--- config.mk ---
export PLATFORM = ihp-sg13g2
export DESIGN_NAME = binary_to_bcd_double_dabble
export DESIGN_NICKNAME = d
export VERILOG_FILES = /design/src/rtl/binary_to_bcd_double_dabble_pkg.sv /design/src/rtl/bcd_add3_digit.sv /design/src/rtl/binary_to_bcd_double_dabble.sv
export SDC_FILE = /design/constraint.sdc
export NUM_CORES = 1
export LEC_CHECK = 0
export ABC_AREA = 1
export BUFFER_PORTS_ARGS = -buffer_cell sg13g2_buf_2
export CAP_MARGIN = 20
export CELL_PAD_IN_SITES_DETAIL_PLACEMENT = 2
export CELL_PAD_IN_SITES_GLOBAL_PLACEMENT = 2
export CORE_MARGIN = 35
export CORE_UTILIZATION = 36
export CTS_CLUSTER_SIZE = 5
export DETAILED_ROUTE_END_ITERATION = 16
export PLACE_DENSITY = 0.82
export RECOVER_POWER = 100
export SYNTH_ARGS = -nofsm -noshare
export SYNTH_HDL_FRONTEND = slang
export SYNTH_SLANG_ARGS = --single-unit
--- constraint.sdc ---
create_clock -name clk -period 1.1 [get_ports clk]
set_clock_uncertainty 0.15 [all_clocks]
set_input_delay 0.11 -clock clk [delete_from_list [all_inputs] [get_ports clk]]
set_output_delay 0.11 -clock clk [all_outputs]
set_load 0.05 [all_outputs]
--- src/rtl/binary_to_bcd_double_dabble_pkg.sv ---
// Shared types and default sizing for the double-dabble binary-to-BCD converter.
package binary_to_bcd_double_dabble_pkg;

   localparam int unsigned DefaultW      = 8;
   localparam int unsigned DefaultDigits = 3;

   typedef enum logic [1:0] {
      StIdle,
      StShift,
      StDone
   } bcd_state_e;

endpackage

--- src/rtl/bcd_add3_digit.sv ---
// Double-dabble correction for one BCD digit: add 3 when the digit is 5 or more.
module bcd_add3_digit (
   input  logic [3:0] din,
   output logic [3:0] dout
);

   always_comb begin
      dout = din;
      if (din >= 4'd5) begin
         dout = din + 4'd3;
      end
   end

endmodule

--- src/rtl/binary_to_bcd_double_dabble.sv ---
// Sequential shift-and-add-3 converter from unsigned binary to packed BCD.
// Takes one valid/ready handshake in and one out, with W shift cycles in between.
module binary_to_bcd_double_dabble
   import binary_to_bcd_double_dabble_pkg::*;
#(
   parameter int unsigned W      = DefaultW,
   parameter int unsigned DIGITS = DefaultDigits
) (
   input  logic                  clk,
   input  logic                  rst_n,
   input  logic                  in_valid,
   output logic                  in_ready,
   input  logic [W-1:0]          bin,
   output logic                  out_valid,
   input  logic                  out_ready,
   output logic [4*DIGITS-1:0]   bcd
);

   localparam int unsigned CntW = $clog2(W + 1);
   localparam int unsigned BcdW = 4 * DIGITS;

   bcd_state_e          state_q, state_d;
   logic [W-1:0]        bin_q, bin_d;
   logic [BcdW-1:0]     bcd_q, bcd_d;
   logic [CntW-1:0]     cnt_q, cnt_d;
   logic [BcdW-1:0]     bcd_corr;
   logic [BcdW+W-1:0]   shifted;

   for (genvar g = 0; g < DIGITS; g++) begin : g_digit
      bcd_add3_digit u_add3 (
         .din  (bcd_q[4*g +: 4]),
         .dout (bcd_corr[4*g +: 4])
      );
   end

   // Corrected digits and the remaining binary bits move left together.
   assign shifted = {bcd_corr, bin_q} << 1;

   always_ff @(posedge clk or negedge rst_n) begin
      if (!rst_n) begin
         state_q <= StIdle;
      end else begin
         state_q <= state_d;
      end
   end

   always_ff @(posedge clk or negedge rst_n) begin
      if (!rst_n) begin
         bin_q <= '0;
         bcd_q <= '0;
         cnt_q <= '0;
      end else begin
         bin_q <= bin_d;
         bcd_q <= bcd_d;
         cnt_q <= cnt_d;
      end
   end

   always_comb begin
      state_d = state_q;
      bin_d   = bin_q;
      bcd_d   = bcd_q;
      cnt_d   = cnt_q;
      case (state_q)
         StIdle: begin
            if (in_valid) begin
               bin_d   = bin;
               bcd_d   = '0;
               cnt_d   = CntW'(W);
               state_d = StShift;
            end
         end
         StShift: begin
            bcd_d = shifted[BcdW+W-1:W];
            bin_d = shifted[W-1:0];
            cnt_d = cnt_q - CntW'(1);
            if (cnt_q == CntW'(1)) begin
               state_d = StDone;
            end
         end
         StDone: begin
            if (out_ready) begin
               state_d = StIdle;
            end
         end
         default: state_d = StIdle;
      endcase
   end

   always_comb begin
      in_ready  = 1'b0;
      out_valid = 1'b0;
      case (state_q)
         StIdle:  in_ready  = 1'b1;
         StDone:  out_valid = 1'b1;
         default: ;
      endcase
   end

   assign bcd = bcd_q;

endmodule

==> flow_summary.json, run 1 <==
{
  "gp_routability_congestion": 0.492,
  "gr-usage-all-layers_pct": 3.32,
  "crit_path_start": "state_q[0]",
  "avgViaCountPerCell": 5.72,
  "design.portCount": 26,
  "syn_area_mm2": 0.00249,
  "vias_in_the_first_global_route": 1321,
  "critical-path-max-stage-delay_ps": 210,
  "synthToLayoutAreaGrowth_pct": 19.4,
  "report.final.setup_viol": 0,
  "yosysTopAreaCell": "sg13g2_dfrbpq_1",
  "maxSlewHeadroom_pct": 90.7,
  "well_tap_count": 0,
  "post_route_standard_cell_area_excluding_fillers_mm2": 0.00298,
  "post-dp-hpwl_um": 4530,
  "cts.reportedPaths.clkPinSlew_ps": 50,
  "yosysWarnings": 1,
  "tritoncts": "built",
  "startpoint_type_of_the_worst_setup_path": "register",
  "chipHeight_um": 153,
  "setup_tns_ps": 0,
  "worst-endpoint-arrival_ps": 950,
  "crit-reg2reg-launch": "state_q[0]",
  "clk_path_buf_depth": 2,
  "drive_above_1_share_pct": 19.0,
  "post-synth-top-count-cell": "sg13g2_nand2_1",
  "num-nets-final": 223,
  "ys_dominant_reg_cell": "sg13g2_dfrbpq_1",
  "avgRoutedWirePerCell_um": 28.2,
  "critical_path_required_ps": 1010,
  "area_of_the_core_mm2": 0.00659,
  "antenna_viol_nets_final": 0,
  "result_of_the_run": "finished clean",
  "synthTopCellsByCount": "39 x sg13g2_nand2_1, 26 x sg13g2_dfrbpq_1, 20 x sg13g2_inv_1, 15 x sg13g2_o21ai_1",
  "grt-ovfl-total": 0,
  "cpLargestDelayFamily": "compound AO/OA/AOI/OAI gates",
  "starting_drt_drc_count": 69,
  "root_buffer": "sg13g2_buf_4",
  "antenna-diode-count": 0,
  "clk-insertion-delay-late_ps": 200,
  "worstHoldPathType": "input pin to async pin",
  "setup.worst_path.class": "register to register",
  "timing.final.crit_period_ps": 1040,
  "dieArea_mm2": 0.0235,
  "critPathSlowestCell": "sg13g2_dfrbpq_2",
  "core.rowCount": 21,
  "leakage_nw": 234,
  "crit_path_max_fanout": 7,
  "wire_length_of_the_first_global_routing_pass_um": 8920,
  "drt_pass1_iterations": 4,
  "worstSetupEndpointType": "register",
  "vdd.ir_drop.worst_uv": 8480,
  "postLayoutCoreUtil_pct": 45.1,
  "number_of_max_fanout_violations_in_the_final_report": 0,
  "dieWidth_um": 153,
  "crit_path_buffers_inverters": 2,
  "grt_antenna_before_repair": 0,
  "netlist-cell-type-count": 22,
  "wl_um": 5950,
  "maximum_number_of_pins_on_one_net_before_global_route_repair": 9,
  "achievable-frequency_ghz": 0.960,
  "cap_violations": 0,
  "port_buffers": 25,
  "initial_utilization_pct": 37.8,
  "crit_path_cell_trace": "o21ai_1 -> buf_8 -> buf_2 -> a21oi_1 -> a22oi_1",
  "report.final.hold_viol_count": 0,
  "powerDensity_mw_per_mm2": 1450,
  "placed_area_mm2": 0.00273,
  "tightestPinTransition_ps": 234,
  "clock_sinks": 26,
  "min_period_over_period_pct": 94.7,
  "syn_avg_cell_area_um2": 15.7,
  "mappedNetlistNets": 171,
  "synthTopCellsByArea": "sg13g2_dfrbpq_1 51%, sg13g2_nand2_1 11%, sg13g2_o21ai_1 5.5%",
  "drv_slew": 0,
  "numCtsBuffers": 5,
  "rsz0062_at_grt": "false",
  "via_count": 1206,
  "post-route-drc-count": 0,
  "cts.htree.levels": 2,
  "synth_top_area_share_pct": 51.1,
  "register_bit_count_reported_by_yosys": 26,
  "synth_seq_area_share_pct": 51.1,
  "synth_cells": 159
}
worst register-to-register path, delay by kind of cell (launching register included):
| family | cells | stage delay, ps |
|---|---|---|
| AO/OA/AOI/OAI | 3 | 330 |
| buffers and inverters | 2 | 220 |
| flip-flops | 1 | 210 |
cells by family (layout without fill, tap and decap cells):
logic type | Yosys count | after routing | share of synthesized area (%)
buffers and inverters | 30 | 82 | 11.0
AO/OA/AOI/OAI | 35 | 35 | 14.3
AND/OR/NAND/NOR | 65 | 65 | 21.8
flip-flops | 26 | 26 | 51.1
XOR/XNOR | 3 | 3 | 1.75
sequential cells by signal, summed over array words and instances, names as in the netlist:
name,count
cnt_q,4
state_q,2
bcd,12
bin_q,8
stage by stage:
step	hold WS (ps)	instances	setup slack (ps)	power (W)
4_1_cts	16.6	209	48.1	0.00434
3_3_place_gp	133	192	124	0.00382
2_1_floorplan	57.0	159	20.7	0.00344
6_report	107	211	57.9	0.00432
5_1_grt	137	211	4.92	0.00460
3_5_place_dp	138	192	69.1	0.00393
routing by layer:
layer	share of wire, %	wire length [um]	up-vias	GRT usage [%]
Metal5	0	0	-	0
Metal4	0.59	35	0	0
Metal3	40	2350	14	4.96
Metal2	60	3560	553	8.72
Metal1	-	-	639	-
what timing repair did:
action	in CTS	in global routing
setup endpoints to repair	0	8
setup buffers	0	2
gates resized for setup	0	5
endpoints found under the hold margin	11	0
hold buffers	10	0
cells in the final DEF, fill, tap and decap left out, types with 6 or more instances in the layout:
cell type / netlist / final
sg13g2_a21oi_1: 8 / 10
sg13g2_a22oi_1: 7 / 7
sg13g2_buf_1: 0 / 21
sg13g2_buf_2: 2 / 16
sg13g2_buf_4: 1 / 7
sg13g2_dfrbpq_1: 26 / 25
sg13g2_dlygate4sd3_1: 0 / 10
sg13g2_inv_1: 20 / 22
sg13g2_nand2_1: 39 / 40
sg13g2_nand2_2: 7 / 6
sg13g2_nand3_1: 8 / 8
sg13g2_o21ai_1: 15 / 15
worst paths after layout:
kind | end | slack [ps] | depth (start not counted)
setup / recovery | bin_q[1] | 60 | 5
hold / removal | bin_q[0] | 110 | 1
setup reg to reg | bin_q[1] | 60 | 5
hold reg to reg | bin_q[0] | 150 | 2
max in group asynchronous | bin_q[5] | 390 | 2
min in group clk | bin_q[0] | 140 | 5
area by class of cell:
cell class | instances | area (um^2)
fillers | 461 | 3620
flip-flops and latches | 26 | 1280
multi-input cells | 103 | 931
repair buffers | 51 | 537
inverters | 24 | 149
clock buffers | 5 | 72.6
clock inverters | 2 | 10.9
power by group:
group / internal [W] / switching (W) / total (W)
clock network: 0.000174 / 0.000208 / 0.000382
logic: 0.000631 / 0.00119 / 0.00182
registers: 0.00189 / 0.000222 / 0.00211
(Power assumes the default switching activity.)
==> run 2, diff against run 1 <==
==> constraint.sdc (replaced) <==
create_clock -name clk -period 1.1 [get_ports clk]
set_clock_uncertainty 0.15 [all_clocks]
set_input_delay 0.22 -clock clk [delete_from_list [all_inputs] [get_ports clk]]
set_output_delay 0.22 -clock clk [all_outputs]
set_load 0.05 [all_outputs]
==> flow_summary.json, run 2 (synthesis results as in run 1) <==
{
  "largest_reg_flops": 12,
  "layout_common_cells": "39 x sg13g2_nand2_1, 24 x sg13g2_dfrbpq_1, 22 x sg13g2_inv_1",
  "design.portCount": 26,
  "critical-path-max-stage-delay_ps": 240,
  "min_period_over_period_pct": 97.2,
  "worstHoldPathType": "input pin to register",
  "core.rowCount": 21,
  "report.final.setup_viol": 0,
  "result_of_the_run": "finished clean",
  "root_buffer": "sg13g2_buf_4",
  "final_critical_path_setup_slack_ps": 30.4,
  "timing.reg2reg.worst_path_depth": 5,
  "num-nets-final": 213,
  "drt_pass1_iterations": 2,
  "worst_hold_startpoint": "bin[0]",
  "wire_length_of_the_first_global_routing_pass_um": 8760,
  "maxSlewHeadroom_pct": 90.0,
  "post-route-drc-count": 0,
  "report.final.hold_viol_count": 0,
  "leakage_nw": 238,
  "maximum_number_of_pins_on_one_net_before_global_route_repair": 9,
  "number_of_max_fanout_violations_in_the_final_report": 0,
  "setup.worst_path.class": "register to register",
  "worstSetupEndpointType": "register",
  "detailroute.wirelength.metal4_um": 0,
  "timing.final.crit_period_ps": 1070,
  "placed_area_mm2": 0.00277,
  "critical_path_required_ps": 1020,
  "reg2reg_to": "bcd[1]",
  "final-instance-count-excl-fill": 201,
  "wl_um": 5780,
  "reg2reg_slack_ps": 30,
  "starting_drt_drc_count": 53,
  "crit_path_cell_trace": "o21ai_1 -> buf_8 -> buf_2 -> nand2_1 -> o21ai_1",
  "dieWidth_um": 153,
  "postLayoutCoreUtil_pct": 43.4,
  "port_buffers": 25,
  "chipHeight_um": 153,
  "avgViaCountPerCell": 5.66,
  "grt-ovfl-total": 0,
  "gp_routability_congestion": 0.498,
  "holdPathEnd": "bin_q[0]",
  "post_place_setup_slack_ps": 31.0,
  "gr-usage-all-layers_pct": 3.32,
  "cap_violations": 0,
  "tightestPinTransition_ps": 251,
  "initial_utilization_pct": 37.8,
  "wl_metal2_um": 3540,
  "powerDensity_mw_per_mm2": 1520,
  "final.fill_count": 466,
  "cp_num_cells": 5,
  "dieArea_mm2": 0.0235,
  "drv_slew": 0,
  "worstHoldPathCells": 3,
  "vias_in_the_first_global_route": 1221,
  "antenna_viol_nets_final": 0,
  "crit_path_buffers_inverters": 2,
  "metal3_length_um": 2240,
  "critPathSlowestCell": "sg13g2_dfrbpq_1",
  "numCtsBuffers": 5,
  "tritoncts": "built",
  "final_common_cell": "sg13g2_nand2_1",
  "cts.htree.levels": 2,
  "clock_sinks": 26,
  "grt_antenna_before_repair": 0,
  "crit-reg2reg-launch": "state_q[0]",
  "cts_post_setup_buffers_inserted": 0,
  "achievable-frequency_ghz": 0.935,
  "vdd.ir_drop.worst_uv": 9830,
  "well_tap_count": 0,
  "worst-endpoint-arrival_ps": 990,
  "drive_above_1_share_pct": 24.9,
  "rsz0062_at_grt": "true",
  "crit_path_max_fanout": 8,
  "clk-insertion-delay-late_ps": 200,
  "post_route_standard_cell_area_excluding_fillers_mm2": 0.00286,
  "cpLargestDelayFamily": "buffers and inverters",
  "numPlacedInstances": 194,
  "startpoint_type_of_the_worst_setup_path": "register",
  "avgRoutedWirePerCell_um": 28.7,
  "critical_path.most_common_cell": "sg13g2_o21ai_1",
  "area_of_the_core_mm2": 0.00659,
  "synthToLayoutAreaGrowth_pct": 14.6,
  "clk_path_buf_depth": 2,
  "post-dp-hpwl_um": 4660,
  "antenna-diode-count": 0,
  "via_count": 1137,
  "cts.reportedPaths.clkPinSlew_ps": 50
}
## run 2: cell count changes in the layout (fill, tap and decap cells not counted), sizes merged
cell,before,now
dlygate4sd3,10,0
## run 2: area by class of cell
cell class	count	area, um^2	share of cell area, %
Clock buffer	5	72.6	2.54
Clock inverter	2	10.9	0.381
Inverter	24	149	5.21
Multi-Input combinational cell	103	947	33.1
Sequential cell	26	1280	44.7
Timing Repair Buffer	41	401	14.0
## run 2: timing repair
| item | in CTS | in global routing |
|---|---|---|
| hold buffers | 0 | 0 |
| resized for setup | 6 | 4 |
| setup endpoints to repair | 2 | 6 |
## run 2: report_power, final
group	switching (W)	internal, W
clock network	0.000217	0.000174
registers	0.000227	0.00189
logic	0.00119	0.000646
## run 2: worst reg2reg max path, delay by kind of cell (launching register included)
family                 cells  stage delay, ps
AOI/OAI and AO/OA          2             210
DFF                        1             240
buffers and inverters      2             250
and+or+nand+nor            1              90
## run 2: worst max path at each step
stage | startpoint | end | slack [ps]
finish | state_q[0] | bcd[1] | 30
global route | state_q[1] | out_valid | -8
CTS | state_q[1] | out_valid | 20
detailed placement | in_valid | bcd[1] | 30
global placement | in_valid | bcd[9] | 90
floorplan | state_q[0] | bin_q[0] | 20
## run 2: stage by stage
stage          power, W  hold WS (ps)  setup TNS [ps]
2_1_floorplan   0.00344           117               0
3_5_place_dp    0.00397           134               0
4_1_cts         0.00441          36.2               0
3_3_place_gp    0.00383           133               0
6_report        0.00435          39.9               0
5_1_grt         0.00460          40.2           -14.2
## run 2: routing by layer
| metal | part of all wire [%] | vias up | global-route usage (%) |
|---|---|---|---|
| Metal1 | - | 618 | - |
| Metal2 | 61 | 519 | 8.85 |
| Metal3 | 39 | 0 | 4.84 |
| Metal4 | 0 | 0 | 0 |
| Metal5 | 0 | - | 0 |
==> run 3, diff against run 2 <==
CORE_UTILIZATION = 32   (was 36)
HOLD_SLACK_MARGIN = 0.15   (was not set)
MAX_ROUTING_LAYER = Metal4   (was not set)
PLACE_DENSITY = 0.77   (was 0.82)
clock period = 0.9 ns   (was 1.1 ns; I/O delays follow)
==> flow_summary.json, run 3 (synthesis results as in run 1) <==
{
  "placed_area_mm2": 0.00292,
  "critPathSlowestCell": "sg13g2_dfrbpq_2",
  "maximum_number_of_pins_on_one_net_before_global_route_repair": 9,
  "tightestPinTransition_ps": 281,
  "avgRoutedWirePerCell_um": 30.5,
  "crit_path_buffers_inverters": 3,
  "gp_routability_congestion": 0.620,
  "design.portCount": 26,
  "gr-usage-all-layers_pct": 5.51,
  "wire_length_of_the_first_global_routing_pass_um": 11000,
  "critical-path-max-stage-delay_ps": 220,
  "well_tap_count": 0,
  "tritoncts": "built",
  "grt-ovfl-total": 0,
  "drv_slew": 0,
  "setup.worst_path.class": "register to register",
  "antenna_viol_nets_final": 0,
  "worst-endpoint-arrival_ps": 1020,
  "number_of_max_fanout_violations_in_the_final_report": 0,
  "post-dp-hpwl_um": 4910,
  "result_of_the_run": "finished with violations",
  "wl_metal2_um": 4280,
  "metal3_length_um": 3050,
  "final_critical_path_setup_slack_ps": -194,
  "worstSetupEndpointType": "register",
  "report.final.setup_viol": 35,
  "layout_common_cells": "26 x sg13g2_nand2_1, 24 x sg13g2_buf_8, 22 x sg13g2_buf_1",
  "violations": "setup timing",
  "detailroute.wirelength.metal4_um": 27,
  "leakage_nw": 250,
  "post-route-drc-count": 0,
  "report.final.hold_viol_count": 0,
  "num-nets-final": 252,
  "clk-insertion-delay-late_ps": 210,
  "largest_reg_flops": 12,
  "antenna-diode-count": 0,
  "startpoint_type_of_the_worst_setup_path": "register",
  "worstHoldPathType": "input pin to register",
  "powerDensity_mw_per_mm2": 1780,
  "clk_path_buf_depth": 2,
  "drive_above_1_share_pct": 44.0,
  "avgViaCountPerCell": 5.78,
  "clock_sinks": 26,
  "cap_violations": 0,
  "numCtsBuffers": 5,
  "achievable-frequency_ghz": 0.914,
  "vias_in_the_first_global_route": 1506,
  "cts.reportedPaths.clkPinSlew_ps": 60,
  "grt_antenna_before_repair": 0,
  "wl_um": 7350,
  "drt_pass1_iterations": 3,
  "root_buffer": "sg13g2_buf_4",
  "crit_path_max_fanout": 8,
  "critical_path_required_ps": 820,
  "dieArea_mm2": 0.0250,
  "via_count": 1392,
  "port_buffers": 25,
  "dieWidth_um": 158,
  "final_common_cell": "sg13g2_nand2_1",
  "core.rowCount": 22,
  "chipHeight_um": 158,
  "cts.htree.levels": 2,
  "synthToLayoutAreaGrowth_pct": 57.1,
  "starting_drt_drc_count": 55,
  "crit_path_cell_trace": "buf_2 -> o21ai_1 -> buf_8 -> buf_16 -> a21oi_2 -> a22oi_1",
  "maxSlewHeadroom_pct": 88.8,
  "cpLargestDelayFamily": "buffers and inverters",
  "min_period_over_period_pct": 122,
  "timing.final.crit_period_ps": 1090,
  "vdd.ir_drop.worst_uv": 12200,
  "initial_utilization_pct": 34.1,
  "rsz0062_at_grt": "true",
  "hold_slack_ps": 146,
  "area_of_the_core_mm2": 0.00730,
  "post_route_standard_cell_area_excluding_fillers_mm2": 0.00392
}
-- run 3: cell types whose count changed in the layout (fill, tap and decap cells not counted), moves of 3 or more --
cell | before | now
sg13g2_dfrbpq_2 | 2 | 14
sg13g2_a21oi_2 | 4 | 8
sg13g2_dfrbpq_1 | 24 | 12
sg13g2_buf_8 | 4 | 24
sg13g2_nand2_1 | 39 | 26
sg13g2_buf_2 | 21 | 16
sg13g2_nand2_2 | 7 | 20
sg13g2_buf_1 | 16 | 22
sg13g2_inv_2 | 3 | 6
sg13g2_dlygate4sd3_1 | 0 | 12
sg13g2_a21oi_1 | 9 | 5
sg13g2_inv_1 | 22 | 17
sg13g2_buf_16 | 0 | 6
-- run 3: layout make-up --
class,count,area [um^2]
Timing Repair Buffer,80,1350
Clock buffer,6,79.8
Fill cell,436,3390
Inverter,24,165
Multi-Input combinational cell,103,1020
Clock inverter,2,10.9
Sequential cell,26,1300
-- run 3: final timing paths --
path	from	to	slack (ps)	cells past startpoint
worst max register to register	state_q[0]	bin_q[6]	-190	6
worst min register to register	bin_q[3]	bin_q[3]	160	2
min in group asynchronous	rst_n	bcd[1]	360	2
worst max-delay path	state_q[0]	bin_q[6]	-190	6
max in group asynchronous	rst_n	cnt_q[1]	0	3
worst min-delay path	in_valid	cnt_q[3]	150	4
-- run 3: tightest hold or removal path: cells and delay by family --
kind	cells	cell delay (ps)
simple gates	1	70
compound gates	1	60
buf+inv	2	140
-- run 3: routing by layer --
| layer | part of all wire (%) | global-route usage, % | vias to the layer above |
|---|---|---|---|
| Metal1 | - | - | 698 |
| Metal2 | 58 | 10.4 | 686 |
| Metal3 | 41 | 6.00 | 8 |
| Metal4 | 0.37 | 0.0361 | 0 |
| Metal5 | 0 | - | - |
-- run 3: power breakdown --
group	total [W]	internal, W	switching [W]
Sequential	0.00268	0.00235	0.000328
Combinational	0.00377	0.00192	0.00185
Clock	0.000501	0.000225	0.000275
Total	0.00695	0.00450	0.00245
-- run 3: metrics by stage --
step | cells | power (W) | setup TNS [ps] | utilization, % | setup slack (ps)
after global routing | 241 | 0.00731 | -5380 | 53.6 | -228
after detailed placement | 203 | 0.00512 | -1480 | 40.0 | -124
after CTS | 234 | 0.00669 | -2800 | 52.1 | -146
final | 241 | 0.00695 | -4460 | 53.6 | -194
after floorplan | 159 | 0.00429 | -24.4 | - | -15.5
after global placement | 203 | 0.00493 | -807 | 40.0 | -69.1
-- run 3: repair_timing --
| item | 4_1_cts | 5_1_grt |
|---|---|---|
| endpoints found under the setup margin | 38 | 39 |
| gates resized for setup | 64 | 15 |
| hold buffers | 12 | 0 |
| pin swaps | 11 | 7 |
| setup buffers | 11 | 9 |
| hold endpoints to repair | 16 | 0 |
